<file path="config.mk">
export PLATFORM = ihp-sg13g2
export DESIGN_NAME = pool_pingpong_ctrl
export DESIGN_NICKNAME = d
export VERILOG_FILES = /design/src/rtl/pool_pingpong_ctrl.sv
export SDC_FILE = /design/constraint.sdc
export NUM_CORES = 1
export LEC_CHECK = 0
export BUFFER_PORTS_ARGS = -buffer_cell sg13g2_buf_2
export CORE_MARGIN = 17
export CORE_UTILIZATION = 54
export CTS_CLUSTER_DIAMETER = 30
export DETAILED_ROUTE_END_ITERATION = 10
export PLACE_DENSITY = 0.75
export SLEW_MARGIN = 20
export SYNTH_ARGS = -nofsm -noshare
export SYNTH_HDL_FRONTEND = slang
export SYNTH_SLANG_ARGS = --single-unit
</file>
<file path="constraint.sdc">
create_clock -name clk -period 3.5 [get_ports clk]
set_clock_uncertainty 0.2 [all_clocks]
set_input_delay 0.175 -clock clk [delete_from_list [all_inputs] [get_ports clk]]
set_output_delay 0.175 -clock clk [all_outputs]
set_load 0.005 [all_outputs]
</file>
<file path="src/rtl/pool_pingpong_ctrl.sv">
// Ping-pong bank controller between a pooling engine (writer) and a consumer (reader).
// Two banks cycle EMPTY->FILL->FULL->DRAIN; frames are drained strictly in write order.
module pool_pingpong_ctrl #(
  parameter int FRAME_CNT_WIDTH = 8
) (
  input  logic                       clk,
  input  logic                       reset,
  input  logic                       layer_go,
  input  logic [FRAME_CNT_WIDTH-1:0] num_frames,
  input  logic                       pool_done,
  input  logic                       rd_done,
  output logic                       pool_start,
  output logic                       wr_bank,
  output logic                       frame_ready,
  output logic                       rd_bank,
  output logic                       busy,
  output logic                       layer_done,
  output logic                       err_proto
);

  typedef enum logic {S_IDLE, S_RUN} top_t;
  typedef enum logic [1:0] {B_EMPTY, B_FILL, B_FULL, B_DRAIN} bank_t;

  top_t                       state_q, state_d;
  bank_t                      bank_q [2];
  bank_t                      bank_d [2];
  logic [FRAME_CNT_WIDTH-1:0] num_q, num_d;
  logic [FRAME_CNT_WIDTH-1:0] wr_cnt_q, wr_cnt_d;
  logic [FRAME_CNT_WIDTH-1:0] rd_cnt_q, rd_cnt_d;
  logic                       rd_ptr_q, rd_ptr_d;
  logic                       pool_start_q, pool_start_d;
  logic                       wr_bank_q, wr_bank_d;
  logic                       frame_ready_q, frame_ready_d;
  logic                       rd_bank_q, rd_bank_d;
  logic                       busy_q, busy_d;
  logic                       layer_done_q, layer_done_d;
  logic                       err_q, err_d;

  logic fill_any;
  logic drain_any;
  logic oth;

  always_comb begin
    state_d       = state_q;
    bank_d        = bank_q;
    num_d         = num_q;
    wr_cnt_d      = wr_cnt_q;
    rd_cnt_d      = rd_cnt_q;
    rd_ptr_d      = rd_ptr_q;
    wr_bank_d     = wr_bank_q;
    rd_bank_d     = rd_bank_q;
    err_d         = err_q;
    layer_done_d  = 1'b0;

    fill_any  = (bank_q[0] == B_FILL)  || (bank_q[1] == B_FILL);
    drain_any = (bank_q[0] == B_DRAIN) || (bank_q[1] == B_DRAIN);
    oth       = ~wr_bank_q;

    case (state_q)
      S_IDLE: begin
        if (layer_go) begin
          err_d = 1'b0;
          if (num_frames == '0) begin
            layer_done_d = 1'b1;
          end else begin
            state_d   = S_RUN;
            num_d     = num_frames;
            bank_d[0] = B_FILL;
            bank_d[1] = B_EMPTY;
            wr_bank_d = 1'b0;
            rd_ptr_d  = 1'b0;
            rd_bank_d = 1'b0;
            wr_cnt_d  = '0;
            rd_cnt_d  = '0;
          end
        end
      end
      S_RUN: begin
        if (!drain_any && bank_q[rd_ptr_q] == B_FULL) begin
          bank_d[rd_ptr_q] = B_DRAIN;
          rd_bank_d        = rd_ptr_q;
        end
        // The filling bank is always wr_bank; completion frees the writer to claim the other bank.
        if (pool_done && fill_any) begin
          bank_d[wr_bank_q] = B_FULL;
          wr_cnt_d          = wr_cnt_q + 1'b1;
        end
        if ((!fill_any || pool_done) && wr_cnt_d != num_q && bank_q[oth] == B_EMPTY) begin
          bank_d[oth] = B_FILL;
          wr_bank_d   = oth;
        end
        if (rd_done && drain_any) begin
          bank_d[rd_ptr_q] = B_EMPTY;
          rd_cnt_d         = rd_cnt_q + 1'b1;
          rd_ptr_d         = ~rd_ptr_q;
          if (rd_cnt_d == num_q) begin
            state_d      = S_IDLE;
            bank_d[0]    = B_EMPTY;
            bank_d[1]    = B_EMPTY;
            layer_done_d = 1'b1;
          end
        end
      end
      default: state_d = S_IDLE;
    endcase

    if ((pool_done && !fill_any) || (rd_done && !drain_any)) begin
      err_d = 1'b1;
    end

    busy_d        = (state_d == S_RUN);
    pool_start_d  = (state_d == S_RUN) && ((bank_d[0] == B_FILL) || (bank_d[1] == B_FILL));
    frame_ready_d = (state_d == S_RUN) && ((bank_d[0] == B_DRAIN) || (bank_d[1] == B_DRAIN));
  end

  always_ff @(posedge clk or posedge reset) begin
    if (reset) begin
      state_q       <= S_IDLE;
      bank_q[0]     <= B_EMPTY;
      bank_q[1]     <= B_EMPTY;
      num_q         <= '0;
      wr_cnt_q      <= '0;
      rd_cnt_q      <= '0;
      rd_ptr_q      <= 1'b0;
      pool_start_q  <= 1'b0;
      wr_bank_q     <= 1'b0;
      frame_ready_q <= 1'b0;
      rd_bank_q     <= 1'b0;
      busy_q        <= 1'b0;
      layer_done_q  <= 1'b0;
      err_q         <= 1'b0;
    end else begin
      state_q       <= state_d;
      bank_q        <= bank_d;
      num_q         <= num_d;
      wr_cnt_q      <= wr_cnt_d;
      rd_cnt_q      <= rd_cnt_d;
      rd_ptr_q      <= rd_ptr_d;
      pool_start_q  <= pool_start_d;
      wr_bank_q     <= wr_bank_d;
      frame_ready_q <= frame_ready_d;
      rd_bank_q     <= rd_bank_d;
      busy_q        <= busy_d;
      layer_done_q  <= layer_done_d;
      err_q         <= err_d;
    end
  end

  assign pool_start  = pool_start_q;
  assign wr_bank     = wr_bank_q;
  assign frame_ready = frame_ready_q;
  assign rd_bank     = rd_bank_q;
  assign busy        = busy_q;
  assign layer_done  = layer_done_q;
  assign err_proto   = err_q;

endmodule

</file>
==> reports/results.md, run 1 <==
## CTS
- **count of instances resized after the clock tree is built** 0
- **clock tree root driver cell** sg13g2_buf_4
- **Max clock buf depth** 2
- **clock insertion delay at the later pin of the skew report** 0.23 ns
- **buffers inserted during post-CTS setup optimization** 0
- **number of H-tree levels** 3
- **Sink Count** 36
- **clock transition at the registers of the reported paths** 0.04 ns
- **CTS buffer count** 9
- **clock tree from TritonCTS** done

## Timing
- **tightest slew margin relative to the limit** 85.9%
- **Final Cycle Share** 55.9%
- **Hold Worst Slack** 0.00960 ns
- **Max Freq** 511 MHz
- **final number of setup-violating endpoints** 0
- **count of pins over their slew limit** 0
- **number of endpoints with negative hold slack in the final report** 0
- **setup repair after global routing missed its margin** no
- **Tightest Pin Transition** 0.353 ns
- **setup_tns** 0 ns
- **shortest clock period the worst path allows after layout** 1.96 ns
- **number of max-fanout violations in the final report** 0
- **crit path setup slack, layout** 1.54 ns

## Detailed routing
- **length of routed Metal3 wiring** 3410 um
- **wire length per cell** 24.1 um
- **DRC** 0
- **number of nets with antenna violations after detailed routing** 0
- **total number of vias** 2,159
- **DRT Wirelength** 7940 um
- **Metal2 Wirelength** 4390 um
- **detailed-route vias per instance** 6.54
- **Iteration-0 DRC Markers** 110
- **length of routed Metal4 wiring** 128 um
- **detailed-router iteration count before antenna repair** 4

## Pwr
- **Power, Total** 1.68 mW
- **worst ir drop on vdd** 3200 uV
- **standby leakage power** 210 nW
- **total power density per cell area** 350 nW/um^2

## Final layout
- **Final #Nets** 341
- **core occupancy in the finished layout** 61.7%
- **final cell area excluding filler cells** 4790 um^2
- **Area Overhead vs Synth** 10.2%
- **number of filler instances in the final layout** 406
- **diodes inserted** 0
- **non-filler cells in the finished layout** 330
- **fraction of final layout cells sized beyond drive strength 1** 11.2%

## Floorplan
- **die outline height** 124 um
- **floorplan die width** 124 um
- **Total Die Area** 15,300 um^2
- **number of well-tap cells placed** 0
- **Core Rows** 23
- **Initial Util** 56.0%
- **Std-Cell Core Area** 7760 um^2
- **boundary pin count** 20

## Global route
- **antenna violations before repair** 0
- **vias in the first global route** 2,097
- **GRT Resource Usage Total** 7.42%
- **global route overflow** 0
- **global-route wire length before repair** 12,900 um
- **maximum number of pins on one net before global-route repair** 9

## Synth
- **Synth Instances** 286
- **Warnings, synthesis** 1
- **post-synthesis cell type with the largest combined area** sg13g2_dfrbpq_1
- **part of the Yosys area used for sequential elements** 40.6%
- **synth top area cells** sg13g2_dfrbpq_1, sg13g2_o21ai_1, sg13g2_mux2_1
- **number of distinct library cells after synthesis** 33
- **synthesized area per cell** 15.2 um^2
- **top-area cell type share of the netlist area** 40.6%
- **Syn Std Cell Area** 4350 um^2
- **synthesized netlist net count** 299
- **number of flip-flops and latches in the synthesized netlist** 36

## Worst setup path
- **worst-path cell with the longest stage delay** sg13g2_nand4_1
- **max incr delay on CP** 0.35 ns
- **cell depth of the worst flop-to-flop path** 7
- **CP Class** reg2reg
- **data required time at the worst endpoint** 3.39 ns
- **arrival time of the worst setup path** 1.84 ns
- **cells traversed along the worst timing path** nand4_1 > xnor2_1 > a221oi_1 > nor3_2 > o21ai_1 > nand4_1 > o21ai_1
- **critical path endpoint category** register
- **nature of the critical path startpoint** register
- **Reg2Reg Setup Slack** 1.54 ns
- **highest net fanout along the worst path** 7

## Run
- **MaxCap Viol Count** 0

## Run status
- **outcome** finished clean

## Hold path
- **worst min-delay path class** in2async

## Placed design
- **number of input and output port buffers inserted** 19
- **post-placement setup slack** 1.59 ns
- **area after detailed placement** 4480 um^2
- **Final Wtd Congestion** 0.504
- **instance count after placement with tap cells included** 307
- **HPWL after detailed placement** 5960 um

path summary, 6_finish.rpt:
check | startpoint | endpoint
max | rd_cnt_q[2]$_DFFE_PP0P_ | frame_ready$_DFF_PP0_
min | reset | err_proto$_DFFE_PP0P_
max reg2reg | rd_cnt_q[2]$_DFFE_PP0P_ | frame_ready$_DFF_PP0_
min reg2reg | rd_bank$_DFFE_PP0P_ | rd_bank$_DFFE_PP0P_
max in group asynchronous | reset | bank_q[3]$_DFF_PP0_
min in group clk | layer_go | layer_done$_DFF_PP0_
flip-flops by register name, summed over array words and instances (netlist names):
name,count
rd_ptr_q,1
frame_ready,1
pool_start,1
wr_bank,1
busy,1
layer_done,1
rd_bank,1
bank_q,4
num_q,8
wr_cnt_q,8
rd_cnt_q,8
err_proto,1
cells by family after synthesis:
group / synth area share [%]
simple gates: 25.9
compound gates: 16.9
flops: 40.6
buf+inv: 5.59
xor+xnor: 6.01
mux: 5.01
layout by cell type (no fill, tap or decap), drive strengths merged, types with 7 or more instances in the layout:
master / synthesis / layout
o21ai: 35 / 35
dlygate4sd3: 0 / 10
buf: 14 / 44
nand3: 15 / 15
mux2: 12 / 12
nand2: 23 / 23
dfrbpq: 36 / 36
a21oi: 22 / 22
xnor2: 12 / 12
nor2: 18 / 18
inv: 15 / 19
nand4: 7 / 7
and2: 13 / 13
worst max-delay path: cells and delay by family, from the launching register on:
kind | cells | cell delay (ns)
AO/OA/AOI/OAI | 3 | 0.55
XOR/XNOR | 1 | 0.17
flip-flops | 1 | 0.25
AND/OR/NAND/NOR | 3 | 0.64
cell type report:
cell class / instances / area, um^2 / area share [%]
Clock buffer: 9 / 131 / 2.73
Clock inverter: 4 / 21.8 / 0.454
Inverter: 15 / 81.6 / 1.70
Multi-Input combinational cell: 221 / 2340 / 48.9
Sequential cell: 36 / 1760 / 36.8
Timing Repair Buffer: 45 / 452 / 9.43
what timing repair did:
item / in CTS / in global routing
setup endpoints to repair: 0 / 0
hold buffers: 10 / 0
hold endpoints to repair: 9 / 0
metal layers:
metal / global-route usage [%] / up-vias / share of wire [%]
Metal4: 0 / 2 / 1.6
Metal3: 11.1 / 38 / 43
Metal2: 19.7 / 988 / 55
Metal5: 0 / - / 0.13
Metal1: - / 1131 / -
where the power goes:
part / internal (mW) / switching, mW
Clock: 0.0976 / 0.0989
Sequential: 0.754 / 0.118
Combinational: 0.289 / 0.319
Total: 1.14 / 0.536
synthesized netlist by cell type, drive strengths merged:
cell / count
a21o: 4
a21oi: 22
a221oi: 6
a22oi: 6
and2: 13
and3: 3
and4: 3
buf: 14
dfrbpq: 36
inv: 15
mux2: 12
nand2: 23
nand2b: 6
nand3: 15
nand3b: 6
nand4: 7
nor2: 18
nor2b: 5
nor3: 6
nor4: 6
o21ai: 35
or2: 2
or3: 4
or4: 1
xnor2: 12
xor2: 6
Power figures use the tool's default switching activity.
==> run 2, diff against run 1 <==
- clock period: 3.5 -> 1.8 ns (I/O delays scaled with it)
==> run 2 against run 1 <==
Clock power rose by 91%; worst setup slack lost 1.4 ns; sequential power rose by 93%; utilization up 2.8 points; combinational power is 110% higher; sequential share of layout area decreased by 1.6 points; critical path depth increased by 1; flip-flop and latch count is the same; global-route usage rose by 0.31 points; critical endpoint is now pool_start$_DFF_PP0_; largest cell class unchanged; largest power group unchanged.
==> reports/results.md, run 2 (synthesized netlist as in run 1, its figures left out) <==
## Worst setup path
- **data required time at the worst endpoint** 1.70 ns, -1.69 ns
- **max incr delay on CP** 0.23 ns, -0.12 ns
- **critical path buffer and inverter count** 1, +1
- **delay-heaviest family, CP** compound AO/OA/AOI/OAI gates
- **CP Class** reg2reg
- **arrival time of the worst setup path** 1.58 ns, -0.26 ns
- **nature of the critical path startpoint** register
- **critical path endpoint category** register
- **Crit Reg-Reg Endpoint** pool_start$_DFF_PP0_
- **startpoint of the lowest-slack register-to-register path** rd_cnt_q[3]$_DFFE_PP0P_
- **highest net fanout along the worst path** 4, -3
- **worst-path cell with the longest stage delay** sg13g2_a221oi_1
- **Reg2Reg Setup Slack** 0.12 ns, -1.42 ns
- **cells traversed along the worst timing path** nand4_1 > buf_1 > and2_1 > a221oi_1 > nor3_2 > o21ai_1 > nand4_1 > o21ai_1
- **cell depth of the worst flop-to-flop path** 8, +1

## Detailed routing
- **wire length per cell** 23.4 um, -2.9%
- **length of routed Metal3 wiring** 3500 um, +2.5%
- **detailed-router iteration count before antenna repair** 4, unchanged
- **detailed-route vias per instance** 6.50, -0.71%
- **total number of vias** 2,306, +6.8%
- **length of routed Metal4 wiring** 453 um, +250%
- **DRT Wirelength** 8290 um, +4.4%
- **DRC** 0, unchanged
- **DR top layer** Metal4
- **Iteration-0 DRC Markers** 206, +87%
- **number of nets with antenna violations after detailed routing** 0, unchanged
- **Metal2 Wirelength** 4340 um, -1.1%

## CTS
- **clock insertion delay at the later pin of the skew report** 0.23 ns, about the same
- **CTS buffer count** 9, unchanged
- **Max clock buf depth** 2, unchanged
- **clock transition at the registers of the reported paths** 0.04 ns, about the same
- **clock tree root driver cell** sg13g2_buf_4
- **number of H-tree levels** 3, unchanged
- **Sink Count** 36, unchanged
- **clock tree from TritonCTS** done

## Pwr
- **worst ir drop on vdd** 7700 uV, +140%
- **standby leakage power** 196 nW, -6.7%
- **Power, Total** 3.34 mW, +99%
- **total power density per cell area** 666 nW/um^2, +90%

## Run
- **MaxCap Viol Count** 0, unchanged

## Placed design
- **number of input and output port buffers inserted** 19, unchanged
- **instance count after placement with tap cells included** 321, +4.6%
- **HPWL after detailed placement** 6240 um, +4.7%
- **post-placement setup slack** 0.0795 ns, -1.51 ns
- **Final Wtd Congestion** 0.505, +0.16%

## Floorplan
- **boundary pin count** 20, unchanged
- **Std-Cell Core Area** 7760 um^2, unchanged
- **floorplan die width** 124 um, unchanged
- **Total Die Area** 15,300 um^2, unchanged
- **number of well-tap cells placed** 0, unchanged
- **Initial Util** 56.0%, unchanged
- **Core Rows** 23, unchanged
- **die outline height** 124 um, unchanged

## Timing
- **setup repair after global routing missed its margin** no
- **shortest clock period the worst path allows after layout** 1.68 ns, -0.277 ns
- **Final Cycle Share** 93.3%, +37 points
- **setup_tns** 0 ns, unchanged
- **Max Freq** 595 MHz, +16%
- **count of pins over their slew limit** 0, unchanged
- **number of endpoints with negative hold slack in the final report** 0, unchanged
- **final number of setup-violating endpoints** 0, unchanged
- **tightest slew margin relative to the limit** 89.3%, +3.4 points
- **number of max-fanout violations in the final report** 0, unchanged
- **crit path setup slack, layout** 0.121 ns, -1.42 ns
- **Tightest Pin Transition** 0.267 ns, -0.0852 ns

## Global route
- **global route overflow** 0, unchanged
- **GRT Resource Usage Total** 7.72%, +0.31 points
- **global-route wire length before repair** 13,400 um, +4.0%
- **vias in the first global route** 2,146, +2.3%
- **antenna violations before repair** 0, unchanged
- **maximum number of pins on one net before global-route repair** 9, unchanged

## Final layout
- **fraction of final layout cells sized beyond drive strength 1** 11.8%, +0.62 points
- **Area Overhead vs Synth** 15.2%
- **Top Registers** num_q (8), rd_cnt_q (8), wr_cnt_q (8)
- **Final #Nets** 366, +7.3%
- **leading cell type in the layout, fill and taps excluded** sg13g2_buf_1
- **commonest non-fill, non-tap cells in the layout** sg13g2_buf_1, sg13g2_o21ai_1, sg13g2_dfrbpq_1
- **diodes inserted** 0, unchanged
- **non-filler cells in the finished layout** 355, +7.6%

## Hold path
- **origin of the worst min-delay path** rd_bank$_DFFE_PP0P_
- **worst min-delay path endpoint** rd_bank$_DFFE_PP0P_
- **hold-critical path depth** 2
- **worst min-delay path class** reg2reg

## Run status
- **outcome** finished clean

==> run 2: layer usage <==
layer   vias to the layer above  GRT usage, %
Metal3                       92          11.4
Metal1                     1181             -
Metal2                     1033          20.6
Metal5                        -             0
Metal4                        0        0.0622
==> run 2: cell type report <==
type,count,area [um^2]
Fill cell,418,2750
Multi-Input combinational cell,221,2350
Clock buffer,9,131
Sequential cell,36,1770
Clock inverter,4,21.8
Inverter,15,81.6
Timing Repair Buffer,70,657
==> run 2: worst reg2reg max path, stage delays in order, from the launching register on <==
cell and delay, ns:
sg13g2_dfrbpq_2 0.21, sg13g2_nand4_1 0.15, sg13g2_buf_1 0.11, sg13g2_and2_1 0.07
sg13g2_a221oi_1 0.23, sg13g2_nor3_2 0.11, sg13g2_o21ai_1 0.21, sg13g2_nand4_1 0.16
sg13g2_o21ai_1 0.10
==> run 2: worst max-delay path by stage <==
stage | startpoint | end | cells past startpoint
CTS | wr_cnt_q[1]$_DFFE_PP0P_ | frame_ready$_DFF_PP0_ | 7
global route | wr_cnt_q[1]$_DFFE_PP0P_ | pool_start$_DFF_PP0_ | 8
finish | rd_cnt_q[3]$_DFFE_PP0P_ | pool_start$_DFF_PP0_ | 8
global placement | bank_q[0]$_DFF_PP0_ | frame_ready$_DFF_PP0_ | 7
floorplan | rd_cnt_q[2]$_DFFE_PP0P_ | frame_ready$_DFF_PP0_ | 8
detailed placement | wr_cnt_q[1]$_DFFE_PP0P_ | frame_ready$_DFF_PP0_ | 7
==> run 2: where the power goes <==
| group | switching (mW) | internal (mW) |
|---|---|---|
| Combinational | 0.661 | 0.613 |
| Clock | 0.188 | 0.190 |
| Sequential | 0.217 | 1.47 |
| Total | 1.07 | 2.27 |
==> run 2: through the flow <==
| step | area (um^2) | hold slack (ns) | utilization, % |
|---|---|---|---|
| global route | 5010 | 0.126 | 64.5 |
| floorplan | 4350 | -0.0144 | - |
| finish | 5010 | 0.0951 | 64.5 |
| global placement | 4580 | 0.0628 | 59.0 |
| CTS | 4910 | 0.00889 | 63.3 |
| detailed placement | 4580 | 0.0638 | 59.0 |
==> run 2: repair_timing <==
action	CTS	global route
setup buffers	0	9
hold buffers	11	1
endpoints found under the setup margin	0	6
endpoints found under the hold margin	11	3
resized for setup	0	2
==> run 3, diff against run 2 <==
- PLACE_DENSITY: 0.75 -> 0.78
- clock period: 1.8 -> 1.5 ns (I/O delays scaled with it)
==> run 3 against run 2 <==
The run now ends with negative hold slack, negative setup slack unresolved; clock power rose by 28%; total power is 27% higher; wire length increased by 6.7%; sequential share of layout area shrank 2.3 points; final cell count is 11% higher; register-to-register slack worse by 0.22 ns; flip-flop and latch count did not move; first-iteration DRC count is 26% lower; via count rose by 4.7%; critical path type unchanged; largest cell class unchanged; highest routed layer unchanged.
==> reports/results.md, run 3 (synthesized netlist as in run 1, its figures left out) <==
## Worst setup path
- **launching instance or port of the critical path** rd_cnt_q[1]$_DFFE_PP0P_
- **nature of the critical path startpoint** register
- **CP Class** reg2reg
- **highest net fanout along the worst path** 6, +2
- **arrival time of the worst setup path** 1.50 ns, -0.08 ns
- **cells traversed along the worst timing path** nand4_1 > buf_4 > xnor2_1 > a221oi_1 > nor3_2 > o21ai_1 > buf_1 > nand3_1 > a21oi_1
- **max incr delay on CP** 0.20 ns, -0.03 ns
- **startpoint of the lowest-slack register-to-register path** rd_cnt_q[1]$_DFFE_PP0P_
- **data required time at the worst endpoint** 1.40 ns, -0.30 ns
- **critical path endpoint category** register
- **worst-path cell with the longest stage delay** sg13g2_a221oi_1

## Detailed routing
- **Iteration-0 DRC Markers** 152, -26%
- **wire length per cell** 22.4 um, -4.1%
- **number of nets with antenna violations after detailed routing** 0, unchanged
- **total number of vias** 2,415, +4.7%
- **DRT Wirelength** 8850 um, +6.7%
- **detailed-router iteration count before antenna repair** 4, unchanged
- **DRC** 0, unchanged
- **detailed-route vias per instance** 6.11, -5.9%

## Run status
- **violations in the final reports** negative hold slack, negative setup slack
- **outcome** complete, but fails checks

## Timing
- **number of endpoints with negative hold slack in the final report** 1, +1
- **number of max-fanout violations in the final report** 0, unchanged
- **setup repair after global routing missed its margin** yes
- **count of pins over their slew limit** 0, unchanged
- **shortest clock period the worst path allows after layout** 1.60 ns, -0.0827 ns
- **crit path setup slack, layout** -0.0967 ns, -0.217 ns
- **Tightest Pin Transition** 0.231 ns, -0.0364 ns
- **final number of setup-violating endpoints** 6, +6
- **Final Cycle Share** 106%, +13 points
- **Hold Worst Slack** -0.00260 ns, -0.0977 ns
- **setup_tns** -0.410 ns, -0.410 ns
- **tightest slew margin relative to the limit** 90.8%, +1.5 points
- **Max Freq** 626 MHz, +5.2%

## Global route
- **GRT Resource Usage Total** 8.24%, +0.52 points
- **global-route wire length before repair** 14,300 um, +6.2%
- **antenna violations before repair** 0, unchanged
- **global route overflow** 0, unchanged
- **maximum number of pins on one net before global-route repair** 9, unchanged
- **vias in the first global route** 2,366, +10%

## Final layout
- **Final #Nets** 403, +10%
- **non-filler cells in the finished layout** 395, +11%
- **fraction of final layout cells sized beyond drive strength 1** 15.9%, +4.1 points
- **Area Overhead vs Synth** 23.7%
- **commonest non-fill, non-tap cells in the layout** sg13g2_buf_1, sg13g2_o21ai_1, sg13g2_dfrbpq_1
- **Top Registers** num_q (8), rd_cnt_q (8), wr_cnt_q (8)
- **diodes inserted** 0, unchanged
- **leading cell type in the layout, fill and taps excluded** sg13g2_buf_1

## CTS
- **clock tree root driver cell** sg13g2_buf_4
- **clock tree from TritonCTS** done
- **clock insertion delay at the later pin of the skew report** 0.23 ns, about the same
- **clock transition at the registers of the reported paths** 0.04 ns, about the same
- **Max clock buf depth** 2, unchanged
- **CTS buffer count** 9, unchanged
- **Sink Count** 36, unchanged
- **number of H-tree levels** 3, unchanged

## Hold path
- **worst min-delay path class** in2async

## Floorplan
- **Std-Cell Core Area** 7760 um^2, unchanged
- **die outline height** 124 um, unchanged
- **floorplan die width** 124 um, unchanged
- **Total Die Area** 15,300 um^2, unchanged
- **Core Rows** 23, unchanged
- **Initial Util** 56.0%, unchanged
- **boundary pin count** 20, unchanged
- **number of well-tap cells placed** 0, unchanged

## Pwr
- **standby leakage power** 178 nW, -9.2%
- **worst ir drop on vdd** 7610 uV, -1.1%
- **total power density per cell area** 788 nW/um^2, +18%

## Placed design
- **HPWL after detailed placement** 6530 um, +4.7%
- **instance count after placement with tap cells included** 351, +9.3%
- **number of input and output port buffers inserted** 19, unchanged
- **Final Wtd Congestion** 0.533, +5.7%

## Run
- **MaxCap Viol Count** 0, unchanged

==> run 3: cell type report <==
| class | instances | area (um^2) |
|---|---|---|
| clock inverters | 4 | 21.8 |
| fillers | 396 | 2380 |
| repair buffers | 107 | 973 |
| inverters | 15 | 81.6 |
| flip-flops and latches | 36 | 1770 |
| multi-input cells | 221 | 2380 |
| clock buffers | 12 | 152 |
==> run 3: metal layers <==
layer   up-vias  track usage, %  wire, um
Metal2     1062            21.7      4460
Metal1     1262               -         -
Metal3       91            12.3      3710
Metal4        0           0.218       678
Metal5        -               0         0
==> run 3: per-stage QoR <==
step | hold WS (ns) | setup WS (ns) | power (mW) | util (%) | cell area (um^2)
final | -0.00260 | -0.0967 | 4.24 | 69.3 | 5380
after detailed placement | 0.0685 | -0.0964 | 3.64 | 62.5 | 4850
after global routing | 0.0124 | -0.227 | 4.52 | 69.3 | 5380
after floorplan | -0.0294 | -0.0105 | 3.13 | - | 4360
after CTS | 0.00445 | -0.0672 | 4.19 | 67.9 | 5270
after global placement | 0.0515 | -0.0392 | 3.57 | 62.5 | 4850
==> run 3: worst paths after layout <==
check	end	slack (ns)	cells after the start
min in group clk	wr_cnt_q[1]$_DFFE_PP0P_	0.07	6
min	bank_q[3]$_DFF_PP0_	-0.003	2
max	bank_q[0]$_DFF_PP0_	-0.1	9
max reg2reg	bank_q[0]$_DFF_PP0_	-0.1	9
max in group asynchronous	pool_start$_DFF_PP0_	0.80	3
min reg2reg	rd_bank$_DFFE_PP0P_	0.11	2
==> run 3: power by group <==
group	internal, mW	switching, mW	total (mW)
logic	0.868	0.916	1.78
registers	1.77	0.201	1.97
clock network	0.250	0.234	0.484
total	2.89	1.35	4.24
==> run 3: critical path: cells and delay by family, from the launching register on <==
| family | cells | cell delay [ns] |
|---|---|---|
| xor+xnor | 1 | 0.10 |
| flops | 1 | 0.19 |
| simple gates | 3 | 0.29 |
| compound gates | 3 | 0.47 |
| buf+inv | 2 | 0.23 |
==> run 3: timing repair <==
action,in CTS,in global routing
endpoints found under the setup margin,8,30
gates cloned,0,0
setup buffers,7,10
hold buffers,11,0
resized for setup,3,9
pin swaps,5,14
hold endpoints to repair,11,0
